## src/rtl/philv_pkg.sv

```systemverilog
// Shared definitions for the PhilosophyV control/execute slice:
// opcodes, ALU function codes, operand-B select codes and controller states.
package philv_pkg;

    localparam logic [6:0] OPC_OP     = 7'b0110011;
    localparam logic [6:0] OPC_OP_IMM = 7'b0010011;

    localparam int ALU_FUNCT_WIDTH = 4;

    // {alt, funct3}; alt only matters for ADD/SUB and SRL/SRA
    localparam logic [ALU_FUNCT_WIDTH-1:0] ALU_ADD  = 4'b0000;
    localparam logic [ALU_FUNCT_WIDTH-1:0] ALU_SUB  = 4'b1000;
    localparam logic [ALU_FUNCT_WIDTH-1:0] ALU_SLL  = 4'b0001;
    localparam logic [ALU_FUNCT_WIDTH-1:0] ALU_SLT  = 4'b0010;
    localparam logic [ALU_FUNCT_WIDTH-1:0] ALU_SLTU = 4'b0011;
    localparam logic [ALU_FUNCT_WIDTH-1:0] ALU_XOR  = 4'b0100;
    localparam logic [ALU_FUNCT_WIDTH-1:0] ALU_SRL  = 4'b0101;
    localparam logic [ALU_FUNCT_WIDTH-1:0] ALU_SRA  = 4'b1101;
    localparam logic [ALU_FUNCT_WIDTH-1:0] ALU_OR   = 4'b0110;
    localparam logic [ALU_FUNCT_WIDTH-1:0] ALU_AND  = 4'b0111;

    localparam logic [1:0] SRC_B_RS2  = 2'b00;
    localparam logic [1:0] SRC_B_FOUR = 2'b01;
    localparam logic [1:0] SRC_B_IMM  = 2'b10;
    localparam logic [1:0] SRC_B_ZERO = 2'b11;

    typedef enum logic [2:0] {
        ST_FETCH     = 3'd0,
        ST_DECODE    = 3'd1,
        ST_EXECUTE   = 3'd2,
        ST_MEMORY    = 3'd3,
        ST_WRITEBACK = 3'd4
    } state_e;

endpackage

```

## src/rtl/philv_alu.sv

```systemverilog
// Combinational RV32I integer ALU: z = funct(x, y), wrapping arithmetic, no flags.
module philv_alu
    import philv_pkg::*;
#(
    parameter int W = 32
) (
    input  logic [ALU_FUNCT_WIDTH-1:0] funct,
    input  logic [W-1:0]               x,
    input  logic [W-1:0]               y,
    output logic [W-1:0]               z
);

    localparam int SHAMT_W = $clog2(W);

    logic signed [W-1:0] xs;
    logic signed [W-1:0] ys;
    logic [SHAMT_W-1:0]  shamt;

    assign xs    = x;
    assign ys    = y;
    assign shamt = y[SHAMT_W-1:0];

    always_comb begin
        z = '0;
        case (funct[2:0])
            3'b000:  z = funct[3] ? (x - y) : (x + y);
            3'b001:  z = x << shamt;
            3'b010:  z = {{(W-1){1'b0}}, (xs < ys)};
            3'b011:  z = {{(W-1){1'b0}}, (x < y)};
            3'b100:  z = x ^ y;
            3'b101:  z = funct[3] ? W'(xs >>> shamt) : (x >> shamt);
            3'b110:  z = x | y;
            default: z = x & y;
        endcase
    end

endmodule

```

## src/rtl/philv_ctrl_exec_unit.sv

```systemverilog
// PhilosophyV multicycle control/execute slice: 5-state controller, field decoder
// and ALU operand muxing between the IF register and the register file.
module philv_ctrl_exec_unit
    import philv_pkg::*;
#(
    parameter int BUS_WIDTH = 32
) (
    input  logic                 clk,
    input  logic                 rst,
    input  logic [31:0]          instr,
    input  logic [BUS_WIDTH-1:0] pc,
    input  logic [BUS_WIDTH-1:0] rs1_data,
    input  logic [BUS_WIDTH-1:0] rs2_data,
    output logic                 pc_write,
    output logic                 ir_write,
    output logic                 reg_wr_ena,
    output logic [4:0]           rs1_addr,
    output logic [4:0]           rs2_addr,
    output logic [4:0]           rd_addr,
    output logic [BUS_WIDTH-1:0] immed,
    output logic [BUS_WIDTH-1:0] alu_result
);

    state_e state_q;
    state_e state_d;

    logic [6:0] opcode;
    logic [2:0] f3;
    logic       is_op;
    logic       is_op_imm;
    logic       alt;
    logic [1:0] exec_src_b;

    logic                       src_a_rs1;
    logic [1:0]                 src_b;
    logic                       override;
    logic [ALU_FUNCT_WIDTH-1:0] funct;
    logic [BUS_WIDTH-1:0]       alu_x;
    logic [BUS_WIDTH-1:0]       alu_y;

    assign opcode    = instr[6:0];
    assign f3        = instr[14:12];
    assign rd_addr   = instr[11:7];
    assign rs1_addr  = instr[19:15];
    assign rs2_addr  = instr[24:20];
    assign immed     = {{(BUS_WIDTH-12){instr[31]}}, instr[31:20]};

    assign is_op     = (opcode == OPC_OP);
    assign is_op_imm = (opcode == OPC_OP_IMM);

    // OP-IMM only honours bit 30 for SRAI so that ADDI never turns into a subtract
    assign alt        = is_op ? instr[30] : (is_op_imm && (f3 == 3'b101)) ? instr[30] : 1'b0;
    assign exec_src_b = is_op ? SRC_B_RS2 : SRC_B_IMM;

    always_ff @(posedge clk) begin
        if (rst) begin
            state_q <= ST_FETCH;
        end else begin
            state_q <= state_d;
        end
    end

    always_comb begin
        state_d    = state_q;
        pc_write   = 1'b0;
        ir_write   = 1'b0;
        reg_wr_ena = 1'b0;
        src_a_rs1  = 1'b1;
        src_b      = exec_src_b;
        override   = 1'b0;
        case (state_q)
            ST_FETCH: begin
                ir_write  = 1'b1;
                pc_write  = 1'b1;
                src_a_rs1 = 1'b0;
                src_b     = SRC_B_FOUR;
                override  = 1'b1;
                state_d   = ST_DECODE;
            end
            ST_DECODE: begin
                src_a_rs1 = 1'b0;
                src_b     = SRC_B_FOUR;
                override  = 1'b1;
                state_d   = ST_EXECUTE;
            end
            ST_EXECUTE: begin
                state_d = ST_MEMORY;
            end
            ST_MEMORY: begin
                state_d = ST_WRITEBACK;
            end
            ST_WRITEBACK: begin
                reg_wr_ena = is_op | is_op_imm;
                state_d    = ST_FETCH;
            end
            default: begin
                state_d = ST_FETCH;
            end
        endcase
    end

    always_comb begin
        alu_y = '0;
        case (src_b)
            SRC_B_RS2:  alu_y = rs2_data;
            SRC_B_FOUR: alu_y = BUS_WIDTH'(4);
            SRC_B_IMM:  alu_y = immed;
            default:    alu_y = '0;
        endcase
    end

    assign alu_x = src_a_rs1 ? rs1_data : pc;
    assign funct = override ? ALU_ADD : {alt, f3};

    philv_alu #(
        .W (BUS_WIDTH)
    ) u_alu (
        .funct (funct),
        .x     (alu_x),
        .y     (alu_y),
        .z     (alu_result)
    );

endmodule

```

## config.mk

```make
export PLATFORM = asap7
export DESIGN_NAME = philv_ctrl_exec_unit
export DESIGN_NICKNAME = d
export VERILOG_FILES = /design/src/rtl/philv_pkg.sv /design/src/rtl/philv_alu.sv /design/src/rtl/philv_ctrl_exec_unit.sv
export SDC_FILE = /design/constraint.sdc
export NUM_CORES = 1
export LEC_CHECK = 0
export BUFFER_PORTS_ARGS = -buffer_cell BUFx2_ASAP7_75t_R
export CORE_ASPECT_RATIO = 0.7
export CORE_UTILIZATION = 40
export CORNER = TC
export CTS_BUF_LIST = BUFx4_ASAP7_75t_R
export CTS_CLUSTER_SIZE = 24
export DETAILED_ROUTE_END_ITERATION = 10
export PLACE_DENSITY = 0.64
export SLEW_MARGIN = 10
export SYNTH_ARGS = -nofsm -noshare
export SYNTH_HDL_FRONTEND = slang
export SYNTH_SLANG_ARGS = --single-unit
```

## constraint.sdc

```tcl
# times in ps, capacitances in fF
create_clock -name clk -period 1275 [get_ports clk]
set_input_delay 63.75 -clock clk [delete_from_list [all_inputs] [get_ports clk]]
set_output_delay 63.75 -clock clk [all_outputs]
set_load 2 [all_outputs]
```

**Word-level counts from Yosys, hierarchy flattened**

Cells that the tools add are included.
W data, S select, Z words.

- Memories kept: 0
- Input bits: 130
- Output and inout port bits: 82
- Word-level logic and storage cells: 46
- RAM bits: 0
- Latch bits: 0
- Memory bits (read-only): 0
- Register bits after elaboration: 3

- Magnitude comparators: 2
- Bitwise gates (word level): 4
- Add/sub/neg operators: 2
- Divide/modulo/power cells: 0
- Muxes and demuxes: 14
- Multiply operators: 0
- Reduce and logical (&&, ||, !) cells: 5
- Eq/ne operators: 15
- Shift operators: 3

Operators with widths:

| cell | count |
|---|---|
| $pmux W32 S7 | 1 |
| $mux W32 | 3 |
| $pmux W32 S3 | 1 |
| $lt A32 B32 Y1 | 2 |
| $add A32 B32 Y32 | 1 |
| $and A32 B32 Y32 | 1 |
| $or A32 B32 Y32 | 1 |
| $shl A32 B5 Y32 | 1 |
| $shr A32 B5 Y32 | 1 |
| $sshr A32 B5 Y32 | 1 |
| $sub A32 B32 Y32 | 1 |
| $xor A32 B32 Y32 | 1 |
| $eq A3 B3 Y1 const B | 5 |
| $eq A3 B2 Y1 const B | 4 |
| $pmux W3 S4 | 1 |
| $eq A7 B5 Y1 const B | 1 |
| $eq A7 B6 Y1 const B | 1 |
| $eq A3 B1 Y1 const B | 2 |
| $logic_not A3 Y1 | 2 |
| $mux W1 | 5 |
| $mux W2 | 2 |
| $mux W4 | 1 |
| $eq A2 B1 Y1 const B | 1 |
| $eq A2 B2 Y1 const B | 1 |
| other kinds (4) | 4 |

**Logic depth before layout (Yosys ltp)**

Gate-level depths: netlist (run 1).

- Depth in word-level cells: 8
- Mapped depth: 21

**By module**

From an unflattened synthesis (run 1), not the netlist that was laid out.

- Cell total of the unflattened synthesis: 1736
- Area total of the unflattened synthesis: 173.196 um2

Modules (own cells, without submodules):

| module | instances | area each (um2) | cells each | sequential area each (um2) |
|---|---|---|---|---|
| philv_alu | 1 | 151.763 | 1501 | 0.000 |
| philv_ctrl_exec_unit | 1 | 21.433 | 235 | 0.875 |

**Worst setup path after synthesis (run 1)**

OpenSTA, ideal clock, no wires.

- Path kind: input-to-output
- Start: in instr[2]
- End: out alu_result[30]
- Required time: 1211.2 ps
- Path slack: 562.7 ps
- Arrival time: 648.6 ps
- Cell stages on the path: 20
- Cell sequence: NOR2x1 AND5x1 AO21x1 NAND2x2 INVx2 BUFx2 BUFx2 BUFx2 FAx1 OR3x1 AO21x1 OA211x2 AO21x1 AO31x2 AO211x2 AND2x2 AND3x2 OR4x1 AO221x1 OA33x2

- Longest elaborated chain between the ends: 8

RTL lines:

| element | RTL line | RTL |
|---|---|---|
| start, declared | philv_ctrl_exec_unit.sv:10 | `input logic [31:0] instr,` |
| $eq A7 B6 Y1 | philv_ctrl_exec_unit.sv:48 | `assign is_op = (opcode == OPC_OP);` |
| $mux W2 | philv_ctrl_exec_unit.sv:53 | `assign exec_src_b = is_op ? SRC_B_RS2 : SRC_B_IMM;` |
| $mux W2 | philv_ctrl_exec_unit.sv:71 | `case (state_q)` |
| $eq A2 B2 Y1, or another cell as far along | philv_ctrl_exec_unit.sv:104 | `case (src_b)` |
| $pmux W32 S3 | philv_ctrl_exec_unit.sv:104 |  |
| $add A32 B32 Y32, or another cell as far along | philv_alu.sv:26 | `3'b000: z = funct[3] ? (x - y) : (x + y);` |
| $mux W32 (on tied branches) | philv_alu.sv:26, philv_alu.sv:31 |  |
| $pmux W32 S7 * | philv_alu.sv:25 | `case (funct[2:0])` |
| end, declared | philv_ctrl_exec_unit.sv:21 | `output logic [BUS_WIDTH-1:0] alu_result` |

Mark *: on every way between the ends. The rest lies on a longest branch, timed or not.

**Worst setup path in the final report (run 1)**

- Start: reg state_q[1]
- End: out alu_result[1]

- Longest elaborated chain between the ends: 8

RTL lines:

| element | RTL line | RTL |
|---|---|---|
| start, declared | philv_ctrl_exec_unit.sv:24 | `state_e state_q;` |
| start signal, assigned | philv_ctrl_exec_unit.sv:59 | `state_q <= state_d;` |
| $eq A3 B1 Y1 or $logic_not A3 Y1 (tied branches) | philv_ctrl_exec_unit.sv:71 |  |
| $reduce_or A2 Y1 (no source line) * | - |  |
| $mux W2 | philv_ctrl_exec_unit.sv:71 |  |
| $eq A2 B2 Y1, or another cell as far along | philv_ctrl_exec_unit.sv:104 |  |
| $pmux W32 S3 | philv_ctrl_exec_unit.sv:104 |  |
| $add A32 B32 Y32, or another cell as far along | philv_alu.sv:26 |  |
| $mux W32 (on tied branches) | philv_alu.sv:26, philv_alu.sv:31 |  |
| $pmux W32 S7 * | philv_alu.sv:25 |  |

Marks and branches as above.

==> flow_summary.yaml, run 1 <==
outcome:
  status: "finished clean"
worst_setup_path:
  crit_type: "reg -> out"
  cpPeakStageDelay_ps: 129
  critPathBufInv: 3
  crit_chain: "AND2x2, OR4x2, NAND2x2, INVx2, BUFx3, OA211x2, OR3x1, OA21x2, OA21x2, AO21x1, OR2x2, OA211x2, OR4x1, BUFx2"
  critPathCaptureType: "output pin"
  r2r-start: "state_q[2]"
  r2r-end: "state_q[2]"
  r2r_setup_slack_ps: 1045
  r2r_cells: 3
  crit_fanout: 69
  crit_required_ps: 1211
  crit_family: "simple AND/OR/NAND/NOR gates"
  crit_arrival_ps: 917
  crit_path_top_delay_cell: "DFFHQNx2"
  start_kind: "register"
synth:
  synth-seq-cells: 3
  yosysSeqAreaShare_pct: 0.477
  synth_warnings: 1
  synthXorXnorAreaFrac_pct: 2.27
  synth_comb_area_leader: "compound AO/OA/AOI/OAI gates"
  syn_nets: 1950
  synth_cell_type_count: 46
  syn_inst: 1819
  synthSimpleGateAreaFrac_pct: 32.4
  yosys.area_share.adder_pct: 3.26
  avgSynthCellArea_um2: 0.101
  synth_compound_area_share_pct: 51.0
  syn_area_um2: 184
clock_network:
  post-cts-setup-buffers: 0
  clock_sink_count: 3
  postCtsHoldBufs: 0
  htree_levels: 1
  ctsResizeCount: 0
  clkSlewWorstSetupHoldPaths_ps: 10
  cts_root_buffer: "BUFx4"
  clk_path_buf_depth: 2
  cts_tree: "done"
  cts_buffers: 3
  insertion_delay_ps: 44
layout:
  regMostFlops: "state_q"
  final_cell_mix: "AO21x1, BUFx2, OA211x2"
  reg.largest.list: "state_q x3"
  final_cell_count_no_fill: 1968
  layout.nets: 1934
  largest_reg_flops: 3
  final_common_cell: "AO21x1"
  final_util_pct: 41.1
  layout-drive-gt1-share_pct: 42.7
  area_growth_pct: 1.86
  antenna_cells: 0
min_path:
  hold_path_class: "in -> reg"
  holdPathStages: 3
  whs_endpoint: "state_q[2]"
  holdCritStartpoint: "rst"
power_and_ir_drop:
  cellPowerDensity_nw_per_um2: 2030
  ir_drop_uv: 576
  internal-power_uw: 175
  pwr-share-clk_pct: 1.8
  leakage_nw: 169
  seqPwrFrac_pct: 1.5
  p_switching_uw: 204
  p_comb_share_pct: 96.6
  p_sw_share_pct: 53.7
  total_power_uw: 380
floorplan:
  die_h_um: 19.9
  coreArea_um2: 455
  dieArea_um2: 550
  core.rowCount: 66
  io_pins: 212
  start_util_pct: 40.3
  die_x_um: 27.6
job:
  maxCapViolCount: 0
global_routing:
  grt-ovfl-total: 0
  grt_max_degree: 100
  grt_usage_pct: 14.9
  grt_pass1_vias: 16463
  grt_pass1_wl_mm: 10.1
routing:
  wl_mm: 7.21
  vias: 20420
  wl_per_cell_um: 3.67
  drc: 0
  first_iter_violations: 976
  drt_first_pass_iters: 5
  routed_via_density: 10.4
  postRouteAntennaNets: 0
timing:
  worst_pin_slew_ps: 285
  period_share_pct: 76.9
  slew_headroom_pct: 10.9
  timing.final.crit_period_ps: 981
  skew_ps: 0.702
  hold_violations: 0
  slew_viol_final: 0
  finalSetupViolations: 0
  final.setup.tns_ps: 0
  rsz0062_at_grt: "no"
  fmax_mhz: 1020
  whs_ps: 43.2
place:
  hpwl_mm: 5.80
  post-place-cells: 1964
  numPortBuffers: 191
  gp_congestion: 0.732
[layout make-up]
class	instances	area, um2
fillers	2388	268
repair buffers	206	15.2
flip-flops and latches	3	0.904
clock buffers	4	0.408
multi-input cells	1534	163
inverters	55	2.42
well taps	166	4.84
[cells in the mapped netlist, drive strengths merged]
library cell | n | share of area, %
AND2 | 127 | 6.1
AND3 | 120 | 5.7
AND4 | 63 | 3.5
AND5 | 6 | 0.38
AO21 | 268 | 13
AO211 | 10 | 1.3
AO22 | 14 | 1.0
AO221 | 77 | 6.1
AO222 | 1 | 0.095
AO31 | 11 | 1.4
AO32 | 22 | 1.4
AOI21 | 54 | 3.4
AOI211 | 19 | 1.8
AOI22 | 12 | 0.95
AOI221 | 4 | 0.44
BUF | 227 | 9.3
DFFHQN | 3 | 0.48
FA | 1 | 0.11
INV | 55 | 1.3
MAJ | 44 | 3.1
NAND2 | 88 | 4.3
NAND3 | 8 | 0.70
NOR2 | 25 | 1.2
NOR3 | 8 | 0.70
OA21 | 130 | 7.2
OA211 | 131 | 8.3
OA22 | 12 | 0.95
OA222 | 1 | 0.095
OA31 | 3 | 0.36
OA33 | 3 | 0.24
OAI21 | 47 | 3.0
OAI22 | 1 | 0.079
OR2 | 53 | 2.5
OR3 | 101 | 4.8
OR4 | 36 | 2.0
OR5 | 8 | 0.51
XNOR2 | 19 | 1.7
XOR2 | 7 | 0.61
[logic make-up (layout without fill, tap and decap cells)]
group	Yosys count	in the layout
flip-flops	3	3
AO/OA/AOI/OAI	820	820
AND/OR/NAND/NOR	643	643
XOR/XNOR	26	26
buffers and inverters	282	265
adder cells (fa/ha/maj)	45	45
[worst max-delay path by stage]
| stage | start | end | slack [ps] | cells after the start |
|---|---|---|---|---|
| after floorplan | instr[2] | alu_result[30] | 563 | 20 |
| after CTS | state_q[1] | alu_result[1] | 322 | 14 |
| after global routing | state_q[1] | alu_result[1] | 284 | 14 |
| after detailed placement | state_q[1] | alu_result[29] | 371 | 14 |
| after global placement | state_q[1] | alu_result[1] | 378 | 14 |
| final | state_q[1] | alu_result[1] | 294 | 14 |
[layer usage]
metal	up-vias	global-route usage [%]	wire length [um]
M1	6913	-	-
M2	10505	35.1	2270
M3	2681	25.8	2950
M4	293	8.51	1670
M5	26	3.25	295
M6	2	0.353	35
M7	-	0	0
[worst min-delay path: cells and delay by family]
family / cells / cell delay [ps]
simple gates: 1 / 15
buf+inv: 2 / 21
[through the flow]
stage	instance area (um2)	setup WS [ps]
3_5_place_dp	187	371
3_3_place_gp	187	378
5_1_grt	187	284
6_report	187	294
4_1_cts	187	322
2_1_floorplan	184	563
[power groups by stage]
stage	clock network (mW)	logic, mW	registers (mW)
after floorplan	0	0.298	0.00335
after global placement	0	0.355	0.00574
after detailed placement	0	0.356	0.00581
after CTS	0.00706	0.357	0.00575
after global routing	0.00731	0.373	0.00590
final	0.00696	0.367	0.00584
No activity file was read; power rests on OpenSTA's default activity.
==> run 2, diff against run 1 <==
- ABC_AREA: not set -> 1
- PLACE_DENSITY: 0.64 -> 0.65
- clock period: 1275 -> 820 ps (I/O delays scaled with it)
==> flow_summary.yaml, run 2 <==
outcome:
  status: "finished clean"
power_and_ir_drop:
  total_power_uw: 601
  ir_drop_uv: 693
  leakage_nw: 185
  cellPowerDensity_nw_per_um2: 2590
worst_setup_path:
  crit_arrival_ps: 704
  crit_fanout: 55
  critPathCaptureType: "output pin"
  start_kind: "register"
  crit_required_ps: 779
  crit_type: "reg -> out"
  cpPeakStageDelay_ps: 72
  critPathMostFrequentCell: "NOR2x1"
  crit_chain: "AND2x4, INVx5, BUFx6f, NAND3x1, NAND2x2, NAND2x1, AND2x2, NOR2x1, INVx1, OAI21x1, NOR2x1, NOR2x1, OR4x1, AOI21x1, OAI21x1, BUFx2"
  crit_path_top_delay_cell: "NAND2x2"
routing:
  first_iter_violations: 403
  routed_via_density: 8.58
  vias: 21114
  wl_m4_mm: 2.15
  wl_per_cell_um: 3.32
  m3_length_mm: 3.17
  m2Wirelength_mm: 2.77
  postRouteAntennaNets: 0
  drt_first_pass_iters: 6
  wl_mm: 8.18
  drc: 0
clock_network:
  cts_buffers: 3
  htree_levels: 1
  clkSlewWorstSetupHoldPaths_ps: 10
  clock_sink_count: 3
  cts_root_buffer: "BUFx4"
  cts_tree: "done"
  clk_path_buf_depth: 2
  postCtsHoldBufs: 0
  post-cts-setup-buffers: 0
  ctsResizeCount: 0
  insertion_delay_ps: 44
floorplan:
  start_util_pct: 40.7
  io_pins: 212
  dieArea_um2: 657
  die_h_um: 21.8
  coreArea_um2: 548
  core.rowCount: 72
  die_x_um: 30.2
layout:
  layout-drive-gt1-share_pct: 25.9
  antenna_cells: 0
  final_area_um2: 232
  largest_reg_flops: 3
  final_common_cell: "OAI21x1"
  final_cell_mix: "OAI21x1, NAND2x1, AOI21x1"
  regMostFlops: "state_q"
  regArea_um2: 0.875
  nFillCells: 2859
  final_cell_count_no_fill: 2461
  multi_input_area_um2: 195
  layout.nets: 2412
  reg.largest.list: "state_q x3"
  area_growth_pct: 3.90
min_path:
  hold_path_class: "in -> reg"
synth:
  synthSimpleGateAreaFrac_pct: 43.9
  synth_ff_type: "DFFHQNx1"
  synth_area_leaders: "OAI21x1, AOI21x1, NAND2x1, NOR2x1, NAND3x1"
  yosysSeqAreaShare_pct: 0.392
  synth_top_cell_by_area: "OAI21x1"
  yosysMostFrequentCell: "OAI21x1"
  synth_comb_area_leader: "simple AND/OR/NAND/NOR gates"
  avgSynthCellArea_um2: 0.101
  syn_area_um2: 223
  async_reset_ff_share_pct: 0
  synthXorXnorAreaFrac_pct: 0.798
  synth_warnings: 1
  synth_top_cell_area_share_pct: 17.1
  synth_cell_type_count: 44
  yosys.area_share.adder_pct: 0.150
  syn_nets: 2337
  synth-seq-cells: 3
  synthTopCellsByCount: "OAI21x1, NAND2x1, AOI21x1, INVx1, NOR2x1"
  syn_inst: 2206
  synth_compound_area_share_pct: 42.5
global_routing:
  grt_pass1_vias: 17953
  grt_pass1_wl_mm: 11.5
  grt-ovfl-total: 0
  grt_max_degree: 73
  grt_usage_pct: 14.5
timing:
  rsz0062_at_grt: "no"
  slew_headroom_pct: 17.5
  finalSetupViolations: 0
  slew_viol_final: 0
  skew_ps: 0.601
  timing.final.crit_period_ps: 745
  whs_ps: 29.2
  period_share_pct: 90.9
  hold_violations: 0
  final.setup.tns_ps: 0
  worst_pin_slew_ps: 264
  fmax_mhz: 1340
place:
  gp_congestion: 0.697
  placed_area_um2: 231
  post-place-cells: 2457
  numPortBuffers: 191
  hpwl_mm: 7.14
job:
  maxCapViolCount: 0
[run 2: cell count changes after synthesis, moves of 66 or more]
cell	change
NAND3x1	+70
AO21x1	-142
OR3x1	-80
INVx1	+199
AOI21x1	+204
OA211x2	-126
OAI21x1	+280
BUFx2	-105
NAND2x1	+178
NOR2x1	+215
NAND2x2	+76
AND3x1	-66
[run 2: path summary, 6_finish.rpt]
path / start / endpoint / slack (ps) / depth (start not counted)
max: state_q[1] / alu_result[9] / 75 / 16
min: rst / state_q[2] / 29 / 3
max reg2reg: state_q[2] / state_q[1] / 678 / 3
min reg2reg: state_q[0] / state_q[0] / 72 / 1
[run 2: routing by layer]
metal | vias up | global-route usage (%) | share of wire (%)
M4 | 166 | 13.0 | 26
M7 | - | 0 | 0
M5 | 24 | 0.799 | 1.0
M1 | 7413 | - | -
M6 | 0 | 0.0280 | 0.12
M3 | 2357 | 23.2 | 39
M2 | 11154 | 34.5 | 34
[run 2: power by group]
part           switching [mW]  internal [mW]
combinational           0.398          0.186
clock                 0.00231        0.00860
sequential           0.000389        0.00475
[run 2: critical path: cells and delay by family, from the launching register on]
kind | cells | cell delay, ps
simple gates | 9 | 355
buf+inv | 4 | 145
compound gates | 3 | 49
flops | 1 | 65
[run 2: metrics by stage]
stage | setup slack [ps] | util, %
finish | 74.9 | 42.3
CTS | 82.2 | 42.3
detailed placement | 130 | 42.2
global placement | 138 | 42.2
global route | 57.0 | 42.3
floorplan | 265 | -
[run 2: cells by family (layout without fill, tap and decap cells)]
group | count (synthesis) | after routing
flip-flops | 3 | 3
adder cells (fa/ha/maj) | 2 | 2
XOR/XNOR | 11 | 11
AND/OR/NAND/NOR | 913 | 913
buffers and inverters | 442 | 516
AO/OA/AOI/OAI | 835 | 835
[run 2: area by class of cell]
cell class | count | share of cell area, %
sequential | 3 | 0.378
timing repair buffer | 223 | 7.42
clock buffer | 4 | 0.176
inverter | 289 | 5.73
tap | 181 | 2.28
multi-input combinational | 1761 | 84.0
==> run 3, diff against run 2 <==
- CELL_PAD_IN_SITES_DETAIL_PLACEMENT: not set -> 1
- CELL_PAD_IN_SITES_GLOBAL_PLACEMENT: not set -> 2
- CORE_UTILIZATION: 40 -> 34
- PLACE_DENSITY: 0.65 -> 0.83
==> flow_summary.yaml, run 3 (same netlist as run 2, synthesis figures left out) <==
worst_setup_path:
  crit_fanout: 40
  r2r-start: "state_q[1]"
  r2r_cells: 3
  start_kind: "register"
  crit_type: "reg -> out"
  r2r-end: "state_q[1]"
  crit_arrival_ps: 689
  critPathCaptureType: "output pin"
  crit_required_ps: 779
  r2r_setup_slack_ps: 680
layout:
  nFillCells: 4298
  final_area_um2: 232
  final_common_cell: "OAI21x1"
  antenna_cells: 0
  regMostFlops: "state_q"
  area_growth_pct: 4.13
  final_cell_mix: "OAI21x1, NAND2x1, AOI21x1"
  layout.nets: 2412
  largest_reg_flops: 3
  layout-drive-gt1-share_pct: 25.9
  reg.largest.list: "state_q x3"
clock_network:
  clkSlewWorstSetupHoldPaths_ps: 10
  insertion_delay_ps: 45
  postCtsHoldBufs: 0
  post-cts-setup-buffers: 0
  htree_levels: 1
  ctsResizeCount: 0
  cts_tree: "done"
  clk_path_buf_depth: 2
  clock_sink_count: 3
  cts_buffers: 3
  cts_root_buffer: "BUFx4"
place:
  placed_area_um2: 232
  hpwl_mm: 7.93
  numPortBuffers: 191
  gp_congestion: 0.682
timing:
  finalSetupViolations: 0
  slew_headroom_pct: 33.2
  period_share_pct: 89.1
  slew_viol_final: 0
  fmax_mhz: 1370
  hold_violations: 0
  rsz0062_at_grt: "no"
  final.setup.tns_ps: 0
  whs_ps: 27.5
  worst_pin_slew_ps: 214
  timing.final.crit_period_ps: 730
  skew_ps: 1.09
routing:
  first_iter_violations: 340
  top_layer_used: "M6"
  drt_first_pass_iters: 6
  routed_via_density: 8.50
  wl_m4_mm: 1.81
  postRouteAntennaNets: 0
  m2Wirelength_mm: 3.49
  m3_length_mm: 3.57
  vias: 21054
  wl_per_cell_um: 3.64
  drc: 0
  wl_mm: 9.01
global_routing:
  grt_pass1_wl_mm: 12.5
  grt_usage_pct: 13.7
  grt-ovfl-total: 0
  grt_pass1_vias: 18484
  grt_max_degree: 73
min_path:
  holdCritStartpoint: "rst"
  hold_path_class: "in -> reg"
  holdPathStages: 3
  whs_endpoint: "state_q[1]"
floorplan:
  coreArea_um2: 652
  die_h_um: 23.4
  dieArea_um2: 764
  start_util_pct: 34.2
  io_pins: 212
  core.rowCount: 79
  die_x_um: 32.6
power_and_ir_drop:
  cellPowerDensity_nw_per_um2: 2600
  total_power_uw: 604
  leakage_nw: 185
  ir_drop_uv: 594
outcome:
  status: "finished clean"
job:
  maxCapViolCount: 0
run 3: changes by cell type in the layout (fill, tap and decap cells not counted):
| cell | previous run | this run |
|---|---|---|
| BUFx10 | 0 | 1 |
| BUFx6f | 8 | 6 |
| BUFx3 | 24 | 25 |
run 3: stage by stage:
step / utilization (%) / setup WS (ps) / std cells
6_report: 35.6 / 89.6 / 2478
5_1_grt: 35.6 / 64.9 / 2478
4_1_cts: 35.6 / 97.8 / 2478
3_5_place_dp: 35.5 / 148 / 2474
3_3_place_gp: 35.5 / 153 / 2474
2_1_floorplan: - / 265 / 2206
run 3: cell type report:
class / instances / area [um2] / area share [%]
inverter: 289 / 13.3 / 5.72
timing repair buffer: 223 / 17.2 / 7.41
sequential: 3 / 0.875 / 0.377
clock buffer: 4 / 0.408 / 0.176
tap: 198 / 5.77 / 2.49
multi-input combinational: 1761 / 195 / 83.8
run 3: metal layers:
layer  track usage (%)  vias to the layer above
M7                   0                        -
M6               0.175                        0
M5                1.20                       22
M4                9.36                      134
M3                22.7                     1887
M2                34.3                    11599
M1                   -                     7412
run 3: power breakdown:
group | leakage (nW) | internal [mW] | switching [mW] | total (mW)
combinational | 184 | 0.186 | 0.402 | 0.588
sequential | 0.676 | 0.00475 | 0.000370 | 0.00512
clock | 0.477 | 0.00861 | 0.00242 | 0.0110
total | 185 | 0.199 | 0.405 | 0.604
run 3: critical path, stage by stage (launching register included):
cell and delay, ps:
DFFHQNx1 64, AND2x4 34, INVx5 35, OAI21x1 73
NOR2x1 50, NOR2x2 51, INVx1 80, AND3x1 51
INVx1 58, OA21x2 40, OAI21x1 8, AO21x1 23
NOR2x1 17, AOI21x1 16, BUFx2 24
run 3: worst max-delay path by stage:
stage	from	endpoint	slack, ps
finish	state_q[1]	alu_result[28]	90
global route	state_q[1]	alu_result[31]	65
CTS	state_q[1]	alu_result[31]	98
detailed placement	state_q[1]	alu_result[31]	148
global placement	state_q[1]	alu_result[31]	153
floorplan	state_q[1]	alu_result[14]	265
